### src/rtl/div_pkg.sv
// Shared types and sizing helpers for the sequential signed divider.
package div_pkg;

  localparam int unsigned DefaultWidth = 32;

  typedef enum logic [1:0] {
    StIdle,
    StRun,
    StFix
  } div_state_e;

  function automatic int unsigned cnt_width(input int unsigned width);
    return $clog2(width);
  endfunction

endpackage

### src/rtl/signed_divider_step.sv
// One restoring-division iteration: shift in a dividend bit, trial-subtract the divisor.
module signed_divider_step #(
  parameter int unsigned WIDTH = 32
) (
  input  logic [WIDTH:0]   rem_i,
  input  logic             bit_i,
  input  logic [WIDTH-1:0] dvs_i,
  output logic [WIDTH:0]   rem_o,
  output logic             q_o
);

  logic [WIDTH+1:0] shifted;
  logic [WIDTH+1:0] diff;

  always_comb begin
    shifted = {rem_i, bit_i};
    diff    = shifted - {2'b00, dvs_i};
    // A clear sign bit means the trial subtraction did not underflow.
    q_o     = ~diff[WIDTH+1];
    rem_o   = q_o ? diff[WIDTH:0] : shifted[WIDTH:0];
  end

endmodule

### src/rtl/signed_divider.sv
// Sequential signed divider: magnitudes are divided MSB-first, signs are applied at the end.
module signed_divider
  import div_pkg::*;
#(
  parameter int unsigned WIDTH = DefaultWidth
) (
  input  logic             clk,
  input  logic             rst,
  input  logic             start,
  input  logic [WIDTH-1:0] in1,
  input  logic [WIDTH-1:0] in2,
  output logic [WIDTH-1:0] quot,
  output logic [WIDTH-1:0] rem,
  output logic             busy,
  output logic             done,
  output logic             div_by_zero
);

  localparam int unsigned CntW = cnt_width(WIDTH);

  div_state_e       state_q, state_d;
  logic [CntW-1:0]  cnt_q, cnt_d;
  logic [WIDTH-1:0] dvd_q, dvd_d;
  logic [WIDTH-1:0] dvs_q, dvs_d;
  logic [WIDTH:0]   prem_q, prem_d;
  logic [WIDTH-1:0] quo_q, quo_d;
  logic [WIDTH-1:0] in1_q, in1_d;
  logic             qneg_q, qneg_d;
  logic             rneg_q, rneg_d;
  logic             dvz_q, dvz_d;
  logic [WIDTH-1:0] quot_q, quot_d;
  logic [WIDTH-1:0] rem_q, rem_d;
  logic             busy_q, busy_d;
  logic             done_q, done_d;
  logic             div_by_zero_q, div_by_zero_d;

  logic [WIDTH:0]   step_rem;
  logic             step_q;

  signed_divider_step #(
    .WIDTH (WIDTH)
  ) u_step (
    .rem_i (prem_q),
    .bit_i (dvd_q[WIDTH-1]),
    .dvs_i (dvs_q),
    .rem_o (step_rem),
    .q_o   (step_q)
  );

  always_comb begin
    state_d       = state_q;
    cnt_d         = cnt_q;
    dvd_d         = dvd_q;
    dvs_d         = dvs_q;
    prem_d        = prem_q;
    quo_d         = quo_q;
    in1_d         = in1_q;
    qneg_d        = qneg_q;
    rneg_d        = rneg_q;
    dvz_d         = dvz_q;
    quot_d        = quot_q;
    rem_d         = rem_q;
    busy_d        = busy_q;
    done_d        = 1'b0;
    div_by_zero_d = div_by_zero_q;

    unique case (state_q)
      StIdle: begin
        if (start) begin
          in1_d   = in1;
          // Magnitude of the most negative value wraps to itself, which is correct unsigned.
          dvd_d   = in1[WIDTH-1] ? (~in1 + 1'b1) : in1;
          dvs_d   = in2[WIDTH-1] ? (~in2 + 1'b1) : in2;
          prem_d  = '0;
          quo_d   = '0;
          qneg_d  = in1[WIDTH-1] ^ in2[WIDTH-1];
          rneg_d  = in1[WIDTH-1];
          dvz_d   = (in2 == '0);
          cnt_d   = '0;
          busy_d  = 1'b1;
          state_d = StRun;
        end
      end
      StRun: begin
        prem_d = step_rem;
        quo_d  = {quo_q[WIDTH-2:0], step_q};
        dvd_d  = {dvd_q[WIDTH-2:0], 1'b0};
        cnt_d  = cnt_q + 1'b1;
        if (cnt_q == CntW'(WIDTH - 1)) begin
          state_d = StFix;
        end
      end
      StFix: begin
        if (dvz_q) begin
          quot_d = '1;
          rem_d  = in1_q;
        end else begin
          quot_d = qneg_q ? (~quo_q + 1'b1) : quo_q;
          rem_d  = rneg_q ? (~prem_q[WIDTH-1:0] + 1'b1) : prem_q[WIDTH-1:0];
        end
        div_by_zero_d = dvz_q;
        done_d        = 1'b1;
        busy_d        = 1'b0;
        state_d       = StIdle;
      end
      default: begin
        state_d = StIdle;
        busy_d  = 1'b0;
      end
    endcase
  end

  always_ff @(posedge clk) begin
    if (rst) begin
      state_q       <= StIdle;
      cnt_q         <= '0;
      dvd_q         <= '0;
      dvs_q         <= '0;
      prem_q        <= '0;
      quo_q         <= '0;
      in1_q         <= '0;
      qneg_q        <= 1'b0;
      rneg_q        <= 1'b0;
      dvz_q         <= 1'b0;
      quot_q        <= '0;
      rem_q         <= '0;
      busy_q        <= 1'b0;
      done_q        <= 1'b0;
      div_by_zero_q <= 1'b0;
    end else begin
      state_q       <= state_d;
      cnt_q         <= cnt_d;
      dvd_q         <= dvd_d;
      dvs_q         <= dvs_d;
      prem_q        <= prem_d;
      quo_q         <= quo_d;
      in1_q         <= in1_d;
      qneg_q        <= qneg_d;
      rneg_q        <= rneg_d;
      dvz_q         <= dvz_d;
      quot_q        <= quot_d;
      rem_q         <= rem_d;
      busy_q        <= busy_d;
      done_q        <= done_d;
      div_by_zero_q <= div_by_zero_d;
    end
  end

  assign quot        = quot_q;
  assign rem         = rem_q;
  assign busy        = busy_q;
  assign done        = done_q;
  assign div_by_zero = div_by_zero_q;

endmodule
### config.mk
export PLATFORM = ihp-sg13g2
export DESIGN_NAME = signed_divider
export DESIGN_NICKNAME = d
export VERILOG_FILES = /design/src/rtl/div_pkg.sv /design/src/rtl/signed_divider_step.sv /design/src/rtl/signed_divider.sv
export SDC_FILE = /design/constraint.sdc
export NUM_CORES = 1
export LEC_CHECK = 0
export BUFFER_PORTS_ARGS = -buffer_cell sg13g2_buf_2
export CORE_ASPECT_RATIO = 0.8
export CORE_MARGIN = 30
export CORE_UTILIZATION = 60
export CTS_CLUSTER_DIAMETER = 50
export DETAILED_ROUTE_END_ITERATION = 7
export PLACE_DENSITY = 0.82
export RECOVER_POWER = 25
export SLEW_MARGIN = 10
export SYNTH_ARGS = -nofsm -noshare
export SYNTH_HDL_FRONTEND = slang
export SYNTH_SLANG_ARGS = --single-unit
### constraint.sdc
create_clock -name clk -period 2.9 [get_ports clk]
set_input_delay 0.29 -clock clk [delete_from_list [all_inputs] [get_ports clk]]
set_output_delay 0.29 -clock clk [all_outputs]
set_load 0.02 [all_outputs]
==> results of run 1 <==
==> stage by stage <==
step	cells	setup slack (ns)	instance area, sq um
floorplan	2131	0.6056	28730
global placement	2171	0.3813	29070
detailed placement	2171	0.2438	29070
CTS	2239	0.2402	31330
global route	2239	0.005592	31210
finish	2239	0.2660	31210
==> registers in the layout (all words and copies together), names as in the netlist <==
name and count:
rem 32, quot 32, state_q 2, quo_q 32, prem_q 33, dvd_q 32
done 1, dvs_q 32, qneg_q 1, cnt_q 5, div_by_zero 1, dvz_q 1
busy 1, in1_q 32
==> per-layer routing <==
layer / vias up / wire (microns) / track usage
Metal5: - / 0 / 0
Metal4: 0 / 2364 / 0.003008
Metal3: 395 / 25030 / 0.1557
Metal2: 6012 / 28030 / 0.2326
Metal1: 6829 / - / -
==> layout by cell type (no fill, tap or decap), types with 78 or more instances in the layout <==
cell / instances
nand2_1: 247
dfrbpq_1: 237
tiehi: 237
buf_1: 220
o21ai_1: 183
a21oi_1: 169
nor2_1: 134
inv_1: 116
xnor2_1: 104
xor2_1: 80
nor3_1: 78
==> power by group <==
part / internal [mW] / switching (mW)
Clock: 2.40 / 1.10
Combinational: 0.228 / 0.386
Sequential: 4.56 / 0.0614
==> worst min-delay path, delay by kind of cell <==
family / cells / cell delay (ns)
buf+inv: 1 / 0.06
simple gates: 1 / 0.04
compound gates: 1 / 0.05
==> path summary, 6_finish.rpt <==
check / endpoint / slack (ns) / cells after the start
setup / recovery: prem_q[6] / 0.27 / 14
hold / removal: in1_q[30] / 0.18 / 3
setup reg to reg: prem_q[6] / 0.27 / 14
hold reg to reg: rem[29] / 0.30 / 2
==> area by class of cell <==
| type | instances | share of cell area |
|---|---|---|
| repair buffers | 288 | 0.07156 |
| clock inverters | 14 | 0.003139 |
| clock buffers | 54 | 0.06941 |
| flip-flops and latches | 237 | 0.3720 |
| multi-input cells | 1301 | 0.4100 |
| tie cells | 237 | 0.05511 |
| inverters | 108 | 0.01884 |
==> kinds of logic after synthesis <==
kind of cell	Yosys count	synth area share
and+or+nand+nor	677	0.2147
AOI/OAI and AO/OA	438	0.1587
buffers and inverters	356	0.09638
DFF	237	0.4298
xor gates and xnor gates	184	0.09886
muxes	2	0.001343
other	1	0.0002687
==> reports/results.ini, run 1 <==
[routing]
drtAntennaViolNets = 0
wirelength_microns = 55420
vias_per_cell = 5.912
via_count = 13236
wl_per_cell_microns = 24.75
initialDrtViolationCount = 778
drc = 0
firstDrtPassIters = 5

[final_layout]
drive_above_1_share = 0.06431
area.sequential_sq_um = 11610
nFillCells = 2149
utilization = 0.6979
antenna_cells_inserted = 0
nNetsFinal = 2284
area_delta_synth_final_pct = 15.53
multi_input_area_sq_um = 12800

[global_route]
antenna_found_initial = 0
grt_pass1_wl_microns = 86400
grt_remaining_overflow = 0
grt_use_total = 0.09569
first_global_vias = 13299
grt_max_degree = 9

[timing]
final_hold_viol_count = 0
drv_fanout = 0
worstMarginPinSlew_ns = 0.4468
period_minus_slack_ns = 2.634
fin_crit_sh = 0.9083
fmax_mhz = 379.7
hold_ws_ns = 0.1813
finalSetupViolations = 0
relSlewSlack = 0.8218
skew_ns = 0.007845
slew_viol_final = 0
final.setup.tns_ns = 0
rsz0062_at_grt = false

[power_and_ir_drop]
total_power_mw = 8.739
power_density_nw_per_um2 = 280.0
peakVddDrop_uv = 12550
p_leak_nw = 1015

[clock_tree]
hold_buffers = 0
cts_setup_buffers = 0
cts_sinks = 237
cts_made_buffers = 44
cts_tree = done
clk_root_buffer_cell = buf_8
clkTransAtPathRegs_ns = 0.03
cts_resized = 0
clkLatencyLatePin_ns = 0.31
cts-htree-levels = 3
ctsLongestPathBuffers = 3

[synthesis]
syn-cell-area_sq_um = 27020
synth_area_leader_cell = dfrbpq_1
yosys.cell_types.count = 35
yosys_warnings = 1
synthFlopType = dfrbpq_1
ys_ff_latch = 237
synthTopCellsByArea = dfrbpq_1, nand2_1, o21ai_1
yosysTopAreaCellShare = 0.4298
ys_seq_area_frac = 0.4298
synth_commonest_cells = nand2_1, dfrbpq_1, buf_1
avgSynthCellArea_sq_um = 14.26
synth.most_common_cell = nand2_1
syn_inst = 1895

[floorplan]
num_rows = 50
taps = 0
num_io_pins = 134
die_x_microns = 297.2
fp.dieArea_sq_um = 74250
coreArea_sq_um = 44730
die_h_microns = 249.8
initial_utilization = 0.6041

[worst_setup_path]
slowest_delay_ns = 0.27
crit_path_cell_trace = nor2b_1, a21oi_2, a21oi_1, a21oi_2, a221oi_1, a21o_1, a21oi_1, or4_1, and3_1, buf_4, buf_1, nor3_1, xnor2_1, o21ai_1
crit_family = compound AO/OA/AOI/OAI gates
crit_buf_inv = 2
crit_fanout = 8
required_ns = 3.07
cp-startpoint = dvs_q[0]
cp_data_arrival_time_ns = 2.81
cp-end-kind = flip-flop
slowest_stage = a221oi_1
r2r-start = dvs_q[0]
path_class = reg -> reg
startpoint_type = flip-flop

[run]
cap_viol_max_count = 0

[place]
post-dp-hpwl_microns = 43630
port_buffers = 133
gp_congestion = 0.5348

[min_path]
worstHoldStart = in1[30]
hold_path.class = in -> reg

[outcome]
status = complete, no violations

Power figures use the tool's default switching activity.
==> run 2, diff against run 1 <==
CORE_ASPECT_RATIO = default   (was 0.8)
==> run 2 against run 1 <==
  * Clock power shrank 2%
  * Global-route usage increased by 0.093 points
  * Total power fell by 0.81%
  * Count of clock-buffer cells in the layout shrank 3
  * Highest routed layer unchanged
  * Non-clock buffer count grew 5
  * Utilization is 0.17 points lower
  * Largest power group unchanged
  * Via count increased by 0.66%
  * Sequential share of layout area barely moved
  * Cell area is essentially flat
  * Largest cell class unchanged
  * Wire length shrank 1.4%
==> reports/results.ini, run 2 (synthesized netlist as in run 1, its figures left out) <==
[worst_setup_path]
cp_data_arrival_time_ns = 2.81
startpoint_type = flip-flop
required_ns = 3.07
slowest_stage = dfrbpq_1
slowest_delay_ns = 0.25
crit_family = compound AO/OA/AOI/OAI gates
path_class = reg -> reg
crit_path_cell_trace = nand2b_1, a221oi_1, a21oi_1, a21o_1, a221oi_1, buf_2, buf_1, a21oi_1, o21ai_1, nand3b_1, and3_1, buf_1, nor3_1, xnor2_1, o21ai_1
crit_buf_inv = 3
crit_fanout = 8
cp-end-kind = flip-flop

[final_layout]
area.sequential_sq_um = 11610
multi_input_area_sq_um = 12800
area_delta_synth_final_pct = 15.45
drive_above_1_share = 0.06595
regMostFlops = prem_q
final_common_cell = nand2_1
stdcell_area_sq_um = 31190
largest_register_ffs = 33
nFillCells = 2178
nNetsFinal = 2291
final_cell_mix = nand2_1, dfrbpq_1, tiehi
antenna_cells_inserted = 0
final_cells = 2244

[routing]
vias_per_cell = 5.937
via_count = 13323
drc = 0
wirelength_microns = 54640
initialDrtViolationCount = 724
firstDrtPassIters = 4
drtAntennaViolNets = 0
wl_per_cell_microns = 24.35

[global_route]
grt_max_degree = 9
grt_util_metal2 = 0.2639
antenna_found_initial = 0
first_global_vias = 13174
grt_remaining_overflow = 0
grt_use_total = 0.09662
use_metal3 = 0.1333
grt_use_metal4 = 0.003749
grt_pass1_wl_microns = 85740
gr-max-usage-layer = Metal2

[min_path]
hold_path.class = in -> reg

[timing]
fmax_mhz = 379.9
finalSetupViolations = 0
final_hold_viol_count = 0
hold_ws_ns = 0.1762
worstMarginPinSlew_ns = 0.5322
drv_fanout = 0
skew_ns = 0.009175
fin_crit_sh = 0.9077
relSlewSlack = 0.7878
fin_ws_ns = 0.2676
period_minus_slack_ns = 2.632
slew_viol_final = 0
final.setup.tns_ns = 0
rsz0062_at_grt = false

[place]
preCtsSetupSlack_ns = 0.2714
gp_congestion = 0.5456
place_area_sq_um = 29080
dpl.cell_count = 2175
post-dp-hpwl_microns = 43290
port_buffers = 133

[clock_tree]
ctsLongestPathBuffers = 3
clkTransAtPathRegs_ns = 0.03
cts-htree-levels = 3
clkLatencyLatePin_ns = 0.31
cts_resized = 0
clk_root_buffer_cell = buf_8
cts_tree = done
cts_made_buffers = 46
cts_sinks = 237

[floorplan]
taps = 0
die_x_microns = 272.2
coreArea_sq_um = 44810
die_h_microns = 272.2
num_rows = 56
initial_utilization = 0.6029
num_io_pins = 134
fp.dieArea_sq_um = 74090

[run]
cap_viol_max_count = 0

[power_and_ir_drop]
peakVddDrop_uv = 7148
power_density_nw_per_um2 = 277.9
p_leak_nw = 1023

[outcome]
status = complete, no violations

run 2: cell types whose count changed in the layout (fill, tap and decap cells not counted), sizes merged:
cell  previous run  this run
inv            122       125
buf            342       344
run 2: where the power goes:
| group | internal [mW] | switching, mW |
|---|---|---|
| logic | 0.228 | 0.377 |
| registers | 4.56 | 0.0607 |
| clock network | 2.33 | 1.11 |
run 2: layout make-up:
cell class	instances	area share
Clock buffer	51	0.06719
Clock inverter	17	0.004072
Inverter	108	0.01885
Multi-Input combinational cell	1301	0.4102
Sequential cell	237	0.3722
Tie cell	237	0.05515
Timing Repair Buffer	293	0.07231
run 2: path summary, 6_finish.rpt:
kind	startpoint	endpoint	slack [ns]	depth (start not counted)
worst max-delay path	prem_q[12]	prem_q[6]	0.27	15
worst min-delay path	in1[30]	in1_q[30]	0.18	3
worst max register to register	prem_q[12]	prem_q[6]	0.27	15
worst min register to register	rem[26]	rem[26]	0.29	2
run 2: tightest hold or removal path, stage by stage:
cell and delay [ns]:
buf_2 0.07, nand2_1 0.04, a21oi_1 0.05
run 2: stage by stage:
stage          power (mW)    util
4_1_cts             8.677  0.6987
6_report            8.668  0.6961
3_3_place_gp        5.224  0.6491
2_1_floorplan       5.091       -
5_1_grt             8.885  0.6961
3_5_place_dp        5.246  0.6491
run 2: timing repair:
| item | CTS | global route |
|---|---|---|
| setup buffers | 0 | 1 |
| hold buffers | 0 | 0 |
| endpoints found under the setup margin | 0 | 4 |
run 2: metal layers:
layer,part of all wire,vias up,wire length (microns)
Metal3,0.39,513,21230
Metal2,0.55,5951,30240
Metal4,0.058,0,3178
Metal5,0,-,0
Metal1,-,6859,-
==> run 3, diff against run 2 <==
CORE_ASPECT_RATIO = 0.8   (was default)
GPL_TIMING_DRIVEN = 0   (was default)
MAX_ROUTING_LAYER = Metal4   (was default)
==> run 3 against run 2 <==
  * Cell count grew 8.0%
  * Clock power grew 6%
  * Utilization grew 3.8 points
  * Worst hold slack lost 0.0033 ns
  * Combinational power grew 17%
  * Highest routed layer unchanged
==> reports/results.ini, run 3 (synthesized netlist as in run 1, its figures left out) <==
[clock_tree]
ctsLongestPathBuffers = 3
cts_made_buffers = 47
hold_buffers = 0
cts_tree = done
cts_sinks = 237
clkTransAtPathRegs_ns = 0.03
clk_root_buffer_cell = buf_8
cts-htree-levels = 3
clkLatencyLatePin_ns = 0.31

[timing]
slew_viol_final = 0
relSlewSlack = 0.8535
worstMarginPinSlew_ns = 0.3673
rsz0062_at_grt = false
drv_fanout = 0
skew_ns = 0.008824
finalSetupViolations = 0
hold_ws_ns = 0.1729
period_minus_slack_ns = 2.773
final_hold_viol_count = 0
fin_crit_sh = 0.9562
fin_ws_ns = 0.1270
fmax_mhz = 360.6

[routing]
drtAntennaViolNets = 0
initialDrtViolationCount = 1076
drc = 0
vias_per_cell = 5.894
metal4_length_microns = 3433
wl_per_cell_microns = 27.09
wirelength_microns = 65630
wl_metal3_microns = 29760
via_count = 14280
drt-metal2-wl_microns = 32440
firstDrtPassIters = 5

[outcome]
status = complete, no violations

[place]
port_buffers = 113
place_area_sq_um = 30530
post-dp-hpwl_microns = 52530
gp_congestion = 0.6584
preCtsSetupSlack_ns = -0.1065

[floorplan]
die_x_microns = 297.2
die_h_microns = 249.8
num_rows = 50
coreArea_sq_um = 44730
num_io_pins = 134
fp.dieArea_sq_um = 74250
initial_utilization = 0.6041
taps = 0

[power_and_ir_drop]
p_int_mw = 7.294
peakVddDrop_uv = 12210
combPwrFrac = 0.079
clkPwrFrac = 0.406
p_sw_mw = 1.642
power_density_nw_per_um2 = 272.1
p_seq_frac = 0.515
p_leak_nw = 942.1
power_switching_share = 0.1838

[global_route]
grt_remaining_overflow = 0
antenna_found_initial = 0
grt_use_total = 0.1581
grt_pass1_wl_microns = 100800
first_global_vias = 14402
grt_max_degree = 9

[run]
cap_viol_max_count = 0

[final_layout]
utilization = 0.7345
multi_input_area_sq_um = 12850
regMostFlops = prem_q
stdcell_area_sq_um = 32850
area.sequential_sq_um = 11610
final_common_cell = buf_1
drive_above_1_share = 0.07883
nFillCells = 2043
largest_register_ffs = 33
final_cell_mix = buf_1, nand2_1, dfrbpq_1, tiehi, o21ai_1
nNetsFinal = 2467
antenna_cells_inserted = 0
area_delta_synth_final_pct = 21.59

[worst_setup_path]
cp_data_arrival_time_ns = 2.93
cp-end-kind = flip-flop
crit_fanout = 8
required_ns = 3.06
r2r_slack_ns = 0.13
path_class = reg -> reg
startpoint_type = flip-flop

[min_path]
hold_path.class = in -> reg

[run 3: cell count changes in the layout (fill, tap and decap cells not counted), sizes merged]
| cell | change |
|---|---|
| buf | +180 |
| inv | -1 |
[run 3: layout make-up]
class,instances,area share
clock buffers,56,0.06805
clock inverters,16,0.003424
flip-flops and latches,237,0.3534
inverters,108,0.01790
plain buffers,247,0.06109
tie cells,237,0.05236
multi-input cells,1301,0.3911
repair buffers,221,0.05269
[run 3: metrics by stage]
stage	setup TNS, ns	power, mW	std cells
after global routing	0	9.140	2423
after detailed placement	-0.4767	5.314	2351
after CTS	0	8.910	2424
after global placement	0	5.252	2244
after floorplan	0	5.091	2131
final	0	8.937	2423
[run 3: worst max-delay path: stages, from the launching register on]
cell and delay, ns:
dfrbpq_1 0.16, buf_2 0.12, nand2b_1 0.10, buf_2 0.11
a221oi_1 0.15, a21oi_1 0.11, a21o_1 0.14, a221oi_1 0.16
buf_4 0.17, a21o_1 0.12, buf_4 0.11, a221oi_1 0.10
nand3b_1 0.17, and3_1 0.12, buf_4 0.08, buf_8 0.07
buf_4 0.10, buf_8 0.09, buf_4 0.10, nor3_2 0.12
xnor2_1 0.09, o21ai_1 0.12
[run 3: path summary, 6_finish.rpt]
path	startpoint	to	cells after the start
worst min register to register	rem[22]	rem[22]	2
worst min-delay path	in1[2]	in1_q[2]	3
worst max-delay path	prem_q[12]	prem_q[17]	21
worst max register to register	prem_q[12]	prem_q[17]	21
[run 3: power groups by stage]
stage | clock, mW | sequential, mW | combinational, mW
2_1_floorplan | 0 | 4.62 | 0.469
3_3_place_gp | 0 | 4.63 | 0.622
3_5_place_dp | 0 | 4.63 | 0.680
4_1_cts | 3.62 | 4.60 | 0.690
5_1_grt | 3.75 | 4.61 | 0.783
6_report | 3.63 | 4.60 | 0.709
[run 3: layer usage]
metal	share of wire	global-route usage
Metal2	0.49	0.2778
Metal3	0.45	0.1857
Metal4	0.052	0.002950
Metal5	0	-
[run 3: repair_timing]
item / CTS / global route
hold endpoints to repair: 0 / 0
setup endpoints to repair: 8 / 9
setup buffers: 1 / 0
resized for setup: 5 / 16
pin swaps: 0 / 3
